File: src/rtl/axis_pkt_gen.sv
// AXI4-Stream packet source: on start, emits num_pkts packets of pkt_len beats carrying an
// incrementing data word, with tlast on each final beat and optional idle gaps between packets.
module axis_pkt_gen #(
    parameter int unsigned C_AXIS_TDATA_WIDTH = 32,
    parameter int unsigned LEN_WIDTH          = 12,
    parameter int unsigned CNT_WIDTH          = 16
) (
    input  logic                            m00_axis_aclk,
    input  logic                            m00_axis_aresetn,
    input  logic                            start,
    input  logic                            stop,
    input  logic [LEN_WIDTH-1:0]            pkt_len,
    input  logic [CNT_WIDTH-1:0]            num_pkts,
    input  logic [CNT_WIDTH-1:0]            gap_cycles,
    input  logic [C_AXIS_TDATA_WIDTH-1:0]   seed,
    output logic [C_AXIS_TDATA_WIDTH-1:0]   m00_axis_tdata,
    output logic [C_AXIS_TDATA_WIDTH/8-1:0] m00_axis_tstrb,
    output logic                            m00_axis_tvalid,
    input  logic                            m00_axis_tready,
    output logic                            m00_axis_tlast,
    output logic                            busy,
    output logic                            done,
    output logic [CNT_WIDTH-1:0]            pkt_count
);

    localparam int unsigned StrbWidth = C_AXIS_TDATA_WIDTH / 8;
    localparam logic [LEN_WIDTH-1:0]          LenOne  = 1;
    localparam logic [CNT_WIDTH-1:0]          CntOne  = 1;
    localparam logic [C_AXIS_TDATA_WIDTH-1:0] WordOne = 1;

    typedef enum logic [1:0] {StIdle, StSend, StGap, StDone} state_e;

    state_e                          state_q, state_d;
    logic [LEN_WIDTH-1:0]            len_last_q, len_last_d;
    logic [LEN_WIDTH-1:0]            beat_q, beat_d;
    logic [CNT_WIDTH-1:0]            num_q, num_d;
    logic [CNT_WIDTH-1:0]            gap_q, gap_d;
    logic [CNT_WIDTH-1:0]            gap_cnt_q, gap_cnt_d;
    logic [CNT_WIDTH-1:0]            pkt_count_q, pkt_count_d;
    logic [C_AXIS_TDATA_WIDTH-1:0]   word_q, word_d;
    logic                            tvalid_q, tvalid_d;
    logic                            tlast_q, tlast_d;
    logic                            busy_q, busy_d;
    logic                            done_q, done_d;
    logic [CNT_WIDTH-1:0]            pkt_inc;
    logic                            handshake;

    always_comb begin
        state_d     = state_q;
        len_last_d  = len_last_q;
        beat_d      = beat_q;
        num_d       = num_q;
        gap_d       = gap_q;
        gap_cnt_d   = gap_cnt_q;
        pkt_count_d = pkt_count_q;
        word_d      = word_q;
        pkt_inc     = pkt_count_q + CntOne;
        handshake   = tvalid_q && m00_axis_tready;

        unique case (state_q)
            StIdle: begin
                if (start) begin
                    // Store the index of the last beat; a zero length still sends one beat.
                    len_last_d  = (pkt_len == '0) ? '0 : pkt_len - LenOne;
                    num_d       = num_pkts;
                    gap_d       = gap_cycles;
                    word_d      = seed;
                    beat_d      = '0;
                    pkt_count_d = '0;
                    state_d     = (num_pkts == '0) ? StDone : StSend;
                end
            end
            StSend: begin
                if (handshake) begin
                    word_d = word_q + WordOne;
                    if (beat_q == len_last_q) begin
                        pkt_count_d = pkt_inc;
                        beat_d      = '0;
                        if (pkt_inc == num_q || stop) begin
                            state_d = StDone;
                        end else if (gap_q != '0) begin
                            state_d   = StGap;
                            gap_cnt_d = gap_q;
                        end
                    end else begin
                        beat_d = beat_q + LenOne;
                    end
                end
            end
            StGap: begin
                if (stop) begin
                    state_d = StDone;
                end else if (gap_cnt_q <= CntOne) begin
                    state_d = StSend;
                end else begin
                    gap_cnt_d = gap_cnt_q - CntOne;
                end
            end
            StDone: begin
                state_d = StIdle;
            end
            default: begin
                state_d = StIdle;
            end
        endcase

        // Outputs are decoded from next-state values so they register alongside the state.
        tvalid_d = (state_d == StSend);
        tlast_d  = tvalid_d && (beat_d == len_last_d);
        busy_d   = (state_d == StSend) || (state_d == StGap);
        done_d   = (state_d == StDone);
    end

    always_ff @(posedge m00_axis_aclk or negedge m00_axis_aresetn) begin
        if (!m00_axis_aresetn) begin
            state_q     <= StIdle;
            len_last_q  <= '0;
            beat_q      <= '0;
            num_q       <= '0;
            gap_q       <= '0;
            gap_cnt_q   <= '0;
            pkt_count_q <= '0;
            word_q      <= '0;
            tvalid_q    <= 1'b0;
            tlast_q     <= 1'b0;
            busy_q      <= 1'b0;
            done_q      <= 1'b0;
        end else begin
            state_q     <= state_d;
            len_last_q  <= len_last_d;
            beat_q      <= beat_d;
            num_q       <= num_d;
            gap_q       <= gap_d;
            gap_cnt_q   <= gap_cnt_d;
            pkt_count_q <= pkt_count_d;
            word_q      <= word_d;
            tvalid_q    <= tvalid_d;
            tlast_q     <= tlast_d;
            busy_q      <= busy_d;
            done_q      <= done_d;
        end
    end

    assign m00_axis_tdata  = tvalid_q ? word_q : '0;
    assign m00_axis_tstrb  = {StrbWidth{tvalid_q}};
    assign m00_axis_tvalid = tvalid_q;
    assign m00_axis_tlast  = tlast_q;
    assign busy            = busy_q;
    assign done            = done_q;
    assign pkt_count       = pkt_count_q;

endmodule

File: config.mk
export PLATFORM = ihp-sg13g2
export DESIGN_NAME = axis_pkt_gen
export DESIGN_NICKNAME = d
export VERILOG_FILES = /design/src/rtl/axis_pkt_gen.sv
export SDC_FILE = /design/constraint.sdc
export NUM_CORES = 1
export LEC_CHECK = 0
export BUFFER_PORTS_ARGS = -buffer_cell sg13g2_buf_2
export CORE_MARGIN = 20
export CORE_UTILIZATION = 59
export CTS_BUF_LIST = sg13g2_buf_4 sg13g2_buf_8
export DETAILED_ROUTE_END_ITERATION = 7
export PLACE_DENSITY = 0.83
export SYNTH_ARGS = -nofsm -noshare
export SYNTH_HDL_FRONTEND = slang
export SYNTH_SLANG_ARGS = --single-unit
export TNS_END_PERCENT = 1
File: constraint.sdc
create_clock -name m00_axis_aclk -period 2.6 [get_ports m00_axis_aclk]
set_input_delay 0.13 -clock m00_axis_aclk [delete_from_list [all_inputs] [get_ports m00_axis_aclk]]
set_output_delay 0.13 -clock m00_axis_aclk [all_outputs]
set_load 0.01 [all_outputs]
==> results.toml, run 1 <==
[run_status]
status = "complete, but fails checks"
violations = "fanout limit"

[floorplanning]
die_width_um = 200
die_area_mm2 = 0.0399
core_mm2 = 0.0247
num_io_pins = 137
initial_core_util_pct = 60.9
tap_cells = 0
num_rows = 41
die-height_um = 200

[run]
drv_cap = 0

[final_layout]
drive_gt1_share_pct = 16.2
fill_cells = 1172
syn_to_final_growth_pct = 15.5
multi_input_area_mm2 = 0.00759
final_nets = 1269
regArea_mm2 = 0.00617
antenna_cells = 0

[logic_synthesis]
synth-seq-cells = 126
synth_flop_cell = "dfrbpq_1"
ys_warn_count = 1
syn-cell-area_mm2 = 0.0150
syn_area_per_cell_um2 = 15.2
synth.net_count = 1072
yosysTopAreaCell = "dfrbpq_1"
yosys-top-cells-area = "dfrbpq_1 41%, o21ai_1 6.0%, and3_1 5.2%"
synthesis.instances = 991
ys_seq_area_share_pct = 41.0
yosysUniqueCellTypes = 35
synth.top_cell.area_share_pct = 41.0

[setup_path]
max_stage_delay_ps = 270
cp-end-kind = "register"
worstPathCellList = "nand3_1 > buf_1 > nor3_1 > xnor2_1 > nor4_1 > and4_1 > a21o_1 > buf_1 > buf_1 > a221oi_1 > or4_1"
cp_slowest_cell = "nand3_1"
path_max_fanout = 8
path_class = "register to register"
cp.arrival_ps = 2560
path_delay_family = "simple AND/OR/NAND/NOR gates"
required_ps = 2780
cp-start-kind = "register"
critPathBufInv = 3
cpMostUsedCell = "buf_1"

[timing]
hold_violations = 0
skew_ps = 7.16
worst_slew_pin_slew_ps = 395
max_freq_ghz = 0.420
setup_violations = 0
slew_headroom_pct = 84.2
setup-tns-final_ps = 0
report.final.slew_viol_count = 0
setup_ws_ps = 221
finalCritPeriodShare_pct = 91.5
grt_setup_unrepaired = "no"
layout_min_cycle_time_ps = 2380
drv_fanout = 1

[clock_network]
clock-root-buffer = "buf_8"
cts_tree = "built"
h-tree-depth = 5
cts.sinks = 126
clk_latency_ps = 300
clk_pin_slew_ps = 20
cts_buffer_depth = 3
numCtsBuffers = 49

[global_routing]
grt_pass1_vias = 7782
grt.total_usage_pct = 10.7
grt_pass1_wl_um = 49900
grt_max_degree = 17
antenna_found_initial = 0
grt_overflow = 0

[drt]
first_iter_violations = 523
ant_nets = 0
wl_per_cell_um = 27.2
viasPerCell = 6.59
route.vias.total = 7829
finalWirelength_um = 32300
drc = 0
drt_first_pass_iters = 5

[power]
powerDensity_mw_per_mm2 = 421
p_leak_nw = 571
ir_worst_vdd_mv = 5.30

[placed_design]
pre_cts_slack_ps = 270
place_hpwl_um = 24900
io_buffers = 136
gp_congestion = 0.531

[hold_path]
min_path_type = "input pin to register"
[Yosys cell counts (2+ instances only)]
cell type,number
a21o_1,15
a21oi_1,56
a221oi_1,23
a22oi_1,19
and2_1,44
and3_1,61
and4_1,9
buf_1,80
buf_16,2
buf_2,14
buf_4,9
buf_8,6
dfrbpq_1,126
inv_1,39
mux2_1,33
nand2_1,75
nand2b_1,9
nand3_1,36
nand3b_1,4
nand4_1,27
nor2_1,45
nor2b_1,10
nor3_1,33
nor4_1,29
nor4_2,3
o21ai_1,100
or2_1,14
or4_1,19
xnor2_1,25
xor2_1,21
[repair_timing]
item                       in CTS  in global routing
resized for setup               0                  1
setup endpoints to repair       0                  1
hold endpoints to repair       11                  2
hold buffers                   11                  2
setup buffers                   0                  0
[layer usage]
| metal | wire (µm) | global-route usage (%) |
|---|---|---|
| Metal4 | 1160 | 0.180 |
| Metal3 | 14900 | 17.3 |
| Metal2 | 16300 | 26.2 |
| Metal5 | 0 | 0 |
[cells by family (layout without fill, tap and decap cells)]
family                    count (synthesis)  in the layout  synth area share (%)
buffers and inverters                   150            347                  8.53
xor gates and xnor gates                 46             46                  4.44
muxes                                    33             33                  3.98
AOI/OAI and AO/OA                       214            214                  14.4
and+or+nand+nor                         422            422                  27.6
DFF                                     126            126                  41.0
[worst paths after layout]
check	from	end	slack [ps]	cells past startpoint
setup / recovery	pkt_count[1]	gap_cnt_q[7]	220	11
hold / removal	gap_cycles[13]	gap_q[13]	20	2
setup reg to reg	pkt_count[1]	gap_cnt_q[7]	220	11
hold reg to reg	word_q[28]	word_q[28]	310	2
max in group asynchronous	m00_axis_aresetn	m00_axis_tvalid	1700	4
min in group asynchronous	m00_axis_aresetn	num_q[9]	80	1
[flip-flops by register name, indices dropped and copies added, names as in the netlist, 2 cells and up]
| name | flops |
|---|---|
| num_q | 16 |
| gap_q | 16 |
| gap_cnt_q | 16 |
| len_last_q | 12 |
| pkt_count | 16 |
| word_q | 32 |
| beat_q | 12 |
| state_q | 2 |
[stage by stage]
step | total power [W] | hold slack (ps) | area [µm²] | utilization [%] | std cells
2_1_floorplan | 0.00470 | 226 | 15000 | - | 991
3_3_place_gp | 0.00521 | 287 | 16000 | 64.7 | 1124
3_5_place_dp | 0.00527 | 301 | 16000 | 64.7 | 1124
4_1_cts | 0.00731 | 1.41 | 17300 | 70.2 | 1186
5_1_grt | 0.00764 | 3.01 | 17400 | 70.3 | 1188
6_report | 0.00731 | 22.6 | 17400 | 70.3 | 1188
[area by class of cell]
| type | count | share of cell area [%] |
|---|---|---|
| multi-input cells | 715 | 43.7 |
| flip-flops and latches | 126 | 35.5 |
| repair buffers | 257 | 12.8 |
| clock buffers | 49 | 6.65 |
| inverters | 39 | 1.22 |
| clock inverters | 2 | 0.0627 |
[report_power, final]
part	internal [W]	switching, W
clock network	0.00138	0.000657
logic	0.000762	0.000785
registers	0.00336	0.000373
[worst reg2reg max path, delay by kind of cell (launching register included)]
| kind | cells | stage delay [ps] |
|---|---|---|
| xor gates and xnor gates | 1 | 130 |
| AOI/OAI and AO/OA | 2 | 330 |
| and+or+nand+nor | 5 | 1100 |
| DFF | 1 | 250 |
| buffers and inverters | 3 | 470 |
[placed cells by master, fill, tap and decap left out, drive strengths merged]
master / instances
and3: 62
a21oi: 57
xnor2: 25
and2: 44
nor4: 32
nor3: 34
nand2b: 9
mux2: 33
and4: 9
dlygate4sd3: 13
dfrbpq: 126
o21ai: 100
nand3: 36
or3: 1
or2: 14
nor2b: 10
or4: 19
inv: 41
xor2: 21
a22oi: 19
nand3b: 4
a221oi: 23
a21o: 15
nand4: 27
nand2: 76
buf: 293
nor2: 45
Note: power is estimated with default switching activity, not from simulation.
==> run 2, diff against run 1 <==
--- a/config.mk
+++ b/config.mk
@@ -6,11 +6,15 @@
 export NUM_CORES = 1
 export LEC_CHECK = 0
 export BUFFER_PORTS_ARGS = -buffer_cell sg13g2_buf_2
+export CAP_MARGIN = 20
+export CELL_PAD_IN_SITES_DETAIL_PLACEMENT = 1
+export CELL_PAD_IN_SITES_GLOBAL_PLACEMENT = 2
+export CORE_ASPECT_RATIO = 0.6
 export CORE_MARGIN = 20
-export CORE_UTILIZATION = 59
+export CORE_UTILIZATION = 38
 export CTS_BUF_LIST = sg13g2_buf_4 sg13g2_buf_8
 export DETAILED_ROUTE_END_ITERATION = 7
-export PLACE_DENSITY = 0.83
+export PLACE_DENSITY_LB_ADDON = 0.1
 export SYNTH_ARGS = -nofsm -noshare
 export SYNTH_HDL_FRONTEND = slang
 export SYNTH_SLANG_ARGS = --single-unit
==> run 2 against run 1 <==
The run still ends with fanout limit unresolved; sequential power is essentially flat; maximum frequency is 0.35% lower; combinational power about the same; register-to-register slack is essentially flat; design area up 0.89%; hold slack got worse by 0.57 ps; non-clock buffer count increased by 11; clock skew decreased by 1.4 ps; sequential share of layout area fell by 0.31 points; global-route usage decreased by 1.8 points; largest power group unchanged.
==> results.toml, run 2 (synthesis results as in run 1) <==
[timing]
grt_setup_unrepaired = "no"
max_freq_ghz = 0.419
setup-tns-final_ps = 0
hold_violations = 0
setup_violations = 0
report.final.slew_viol_count = 0
drv_fanout = 1
worst_slew_pin_slew_ps = 398
slew_headroom_pct = 84.1
layout_min_cycle_time_ps = 2390
finalCritPeriodShare_pct = 91.8
skew_ps = 5.72

[floorplanning]
num_rows = 40
initial_core_util_pct = 38.8
tap_cells = 0
core_mm2 = 0.0388
die-height_um = 194
die_width_um = 297
die_area_mm2 = 0.0576
num_io_pins = 137

[final_layout]
syn_to_final_growth_pct = 16.6
drive_gt1_share_pct = 16.6
fill_cells = 2678
final_cell_mix = "142 x buf_2, 126 x dfrbpq_1, 106 x buf_1"
fin_area_mm2 = 0.0175
largest_reg_flops = 32
regMostFlops = "word_q"
final_common_cell = "buf_2"
final_nets = 1280
antenna_cells = 0

[setup_path]
cp-end-kind = "register"
path_class = "register to register"
cp.depth = 10
r2r_end = "gap_cnt_q[12]"
worstPathCellList = "nand3_1 > nor4_1 > mux2_1 > a221oi_1 > and3_1 > a21oi_2 > buf_1 > buf_1 > and3_1 > or4_1"
path_max_fanout = 8
max_stage_delay_ps = 410
crit_start = "pkt_count[4]"
path_delay_family = "simple AND/OR/NAND/NOR gates"
cp_slowest_cell = "nor4_1"
cp.arrival_ps = 2570
worst-r2r-cell-count = 10
required_ps = 2780
cp-start-kind = "register"
reg2reg_setup_slack_ps = 210
critPathBufInv = 2
r2r_start = "pkt_count[4]"
crit_end = "gap_cnt_q[12]"

[placed_design]
gp_congestion = 0.547
placedInstanceArea_mm2 = 0.0160
place_hpwl_um = 30200
io_buffers = 136

[drt]
wl_metal4_um = 382
route.vias.total = 7757
finalWirelength_um = 38200
drt_first_pass_iters = 4
viasPerCell = 6.47
ant_nets = 0
drc = 0
wl_metal3_um = 20000
wl_per_cell_um = 31.9
first_iter_violations = 344
wl_metal2_um = 17800

[clock_network]
numCtsBuffers = 49
cts_buffer_depth = 3
cts.sinks = 126
clk_latency_ps = 310
h-tree-depth = 5
cts_tree = "built"
clock-root-buffer = "buf_8"
clk_pin_slew_ps = 20

[run_status]
status = "complete, but fails checks"
violations = "fanout limit"

[global_routing]
grt_max_degree = 17
grt_overflow = 0
grt_pass1_vias = 8680
antenna_found_initial = 0
grt_pass1_wl_um = 59500
grt.total_usage_pct = 8.83

[power]
p_leak_nw = 1330
ir_worst_vdd_mv = 11.9
p_total_w = 0.00739
powerDensity_mw_per_mm2 = 422

[run]
drv_cap = 0

[hold_path]
min_path_type = "input pin to register"
[run 2: repair_timing]
action / in CTS / in global routing
resized for setup: 0 / 1
hold buffers: 18 / 2
endpoints found under the hold margin: 18 / 2
setup endpoints to repair: 0 / 14
setup buffers: 0 / 3
[run 2: worst register-to-register path, stage by stage, from the launching register on]
cell	delay (ps)
dfrbpq_1	250
nand3_1	300
nor4_1	410
mux2_1	250
a221oi_1	190
and3_1	180
a21oi_2	130
buf_1	130
buf_1	140
and3_1	120
or4_1	180
[run 2: per-layer routing]
layer   track usage (%)  vias to the layer above  part of all wire (%)
Metal5                0                        -                     0
Metal4                0                        0                   1.0
Metal3             16.6                       84                    52
Metal2             18.9                     3657                    47
Metal1                -                     4016                     -
[run 2: stage by stage]
step / hold slack, ps / setup slack [ps] / cells / utilization [%]
final: 22.0 / 212 / 1199 / 45.2
after global routing: 0.203 / 1.99 / 1199 / 45.2
after CTS: 1.22 / 193 / 1194 / 45.1
after detailed placement: 299 / 204 / 1125 / 41.3
after global placement: 298 / 320 / 1125 / 41.3
after floorplan: 226 / 688 / 991 / -
[run 2: worst min path at each step]
stage | cells past startpoint | from | to
after floorplan | 0 | m00_axis_aresetn | beat_q[0]
after global placement | 2 | word_q[17] | word_q[17]
after detailed placement | 2 | word_q[17] | word_q[17]
after CTS | 2 | gap_cycles[14] | gap_q[14]
after global routing | 2 | num_pkts[11] | num_q[11]
final | 3 | seed[24] | word_q[24]
[run 2: power by group]
group / internal (W) / total, W / switching (W)
Clock: 0.00138 / 0.00206 / 0.000682
Sequential: 0.00336 / 0.00376 / 0.000400
Combinational: 0.000769 / 0.00157 / 0.000801
Total: 0.00551 / 0.00739 / 0.00188
[run 2: final cells by class]
type / instances / area [µm²] / share of cell area (%)
Multi-Input combinational cell: 715 / 7590 / 43.3
Sequential cell: 126 / 6170 / 35.2
Timing Repair Buffer: 268 / 2380 / 13.6
Clock buffer: 49 / 1160 / 6.59
Inverter: 39 / 212 / 1.21
Clock inverter: 2 / 10.9 / 0.0621
==> run 3, diff against run 2 <==
==> constraint.sdc (replaced) <==
create_clock -name m00_axis_aclk -period 2.7 [get_ports m00_axis_aclk]
set_input_delay 0.135 -clock m00_axis_aclk [delete_from_list [all_inputs] [get_ports m00_axis_aclk]]
set_output_delay 0.135 -clock m00_axis_aclk [all_outputs]
set_load 0.01 [all_outputs]
==> run 3 against run 2 <==
The flow still finishes with violations (fanout limit); combinational power fell by 4%; critical path type unchanged; hold slack improved by 4.2 ps; die area did not move.
==> results.toml, run 3 (synthesis results as in run 1) <==
[run_status]
status = "complete, but fails checks"
violations = "fanout limit"

[clock_network]
clk_pin_slew_ps = 20
cts_tree = "built"
numCtsBuffers = 49
cts_setup_buffers = 0
h-tree-depth = 5
cts.sinks = 126
clk_latency_ps = 310
cts_buffer_depth = 3
clock-root-buffer = "buf_8"

[floorplanning]
die-height_um = 194
die_width_um = 297
num_rows = 40
tap_cells = 0
core_mm2 = 0.0388
die_area_mm2 = 0.0576
initial_core_util_pct = 38.8
num_io_pins = 137

[timing]
drv_fanout = 1
skew_ps = 5.85
hold_violations = 0
slew_headroom_pct = 82.5
setup-tns-final_ps = 0
worst_slew_pin_slew_ps = 439
grt_setup_unrepaired = "no"
layout_min_cycle_time_ps = 2430
report.final.slew_viol_count = 0
finalCritPeriodShare_pct = 89.8
setup_violations = 0
max_freq_ghz = 0.412

[drt]
wl_per_cell_um = 32.1
wl_metal4_um = 156
drc = 0
wl_metal2_um = 17900
finalWirelength_um = 38200
ant_nets = 0
drt_first_pass_iters = 4
route.vias.total = 7726
first_iter_violations = 251
viasPerCell = 6.50
wl_metal3_um = 20200

[setup_path]
path_max_fanout = 8
path_delay_family = "simple AND/OR/NAND/NOR gates"
r2r_end = "gap_cnt_q[13]"
required_ps = 2890
worstPathCellList = "nand4_1 > nor4_1 > mux2_1 > a221oi_1 > and2_1 > a21o_1 > buf_2 > buf_4 > buf_1 > and3_1 > or4_1"
cp-start-kind = "register"
critPathBufInv = 3
cp-end-kind = "register"
cp_slowest_cell = "nor4_1"
worst-r2r-cell-count = 11
max_stage_delay_ps = 430
path_class = "register to register"
r2r_start = "pkt_count[8]"
reg2reg_setup_slack_ps = 270
cp.arrival_ps = 2620

[final_layout]
antenna_cells = 0
final_cell_mix = "138 x buf_2, 126 x dfrbpq_1, 102 x buf_1"
largest_reg_flops = 32
drive_gt1_share_pct = 16.4
final_nets = 1270
fin_area_mm2 = 0.0174
syn_to_final_growth_pct = 15.8
regMostFlops = "word_q"
final_common_cell = "buf_2"

[power]
powerDensity_mw_per_mm2 = 409
ir_worst_vdd_mv = 5.52
p_leak_nw = 1330

[hold_path]
min_path_type = "input pin to register"
hp-start = "gap_cycles[14]"
min_delay_path_depth = 2
min_to = "gap_q[14]"

[placed_design]
place_hpwl_um = 30400
gp_congestion = 0.549
io_buffers = 136
placedInstanceArea_mm2 = 0.0160

[global_routing]
grt_pass1_wl_um = 58800
grt_overflow = 0
grt_pass1_vias = 8498
grt_max_degree = 17
grt.total_usage_pct = 8.77
antenna_found_initial = 0

[run]
drv_cap = 0
## run 3: cell types whose count changed in the layout (fill, tap and decap cells not counted)
cell	delta
buf_1	-4
buf_2	-4
buf_4	+1
dlygate4sd3_1	-3
nor4_1	+1
nor4_2	-1
## run 3: stage by stage
stage               utilization [%]  power (W)  hold WS [ps]  setup slack [ps]  std cells
floorplan                         -    0.00452           231               788        991
global placement               41.2    0.00515           299               383       1121
detailed placement             41.2    0.00516           298               264       1121
CTS                            44.9    0.00716          5.56               258       1189
global route                   44.9    0.00748       0.00791              12.2       1189
finish                         44.9    0.00712          26.2               275       1189
## run 3: per-layer routing
metal,part of all wire [%],global-route usage [%],up-vias
Metal5,0,0,-
Metal4,0.41,0,0
Metal3,53,16.5,40
Metal2,47,18.7,3682
Metal1,-,-,4004
## run 3: how the worst max path moves through the flow
stage	cells after the start	slack, ps	start	end
after global placement	11	380	pkt_count[8]	gap_cnt_q[12]
after detailed placement	11	260	pkt_count[8]	gap_cnt_q[13]
after floorplan	11	790	pkt_count[10]	m00_axis_tlast
after global routing	11	10	pkt_count[8]	gap_cnt_q[13]
after CTS	11	260	pkt_count[8]	gap_cnt_q[13]
final	11	270	pkt_count[8]	gap_cnt_q[13]
## run 3: timing repair
action                     CTS  global route
hold buffers                17             0
hold endpoints to repair    17             0
setup endpoints to repair    0             0
resized for setup            0             0
## run 3: where the power goes
group          total [W]  switching, W  internal [W]
combinational    0.00151      0.000773      0.000737
sequential       0.00363      0.000398       0.00323
clock            0.00197      0.000645       0.00133
## run 3: layout make-up
type	instances	area (µm²)
multi-input combinational	715	7580
sequential	126	6170
fill	2688	21300
timing repair buffer	258	2280
inverter	39	212
clock inverter	2	10.9
clock buffer	49	1160
## run 3: worst register-to-register path, stage by stage, from the launching register on
cell and delay (ps):
dfrbpq_1 260, nand4_1 310, nor4_1 430, mux2_1 250
a221oi_1 170, and2_1 130, a21o_1 170, buf_2 150
buf_4 140, buf_1 90, and3_1 120, or4_1 80
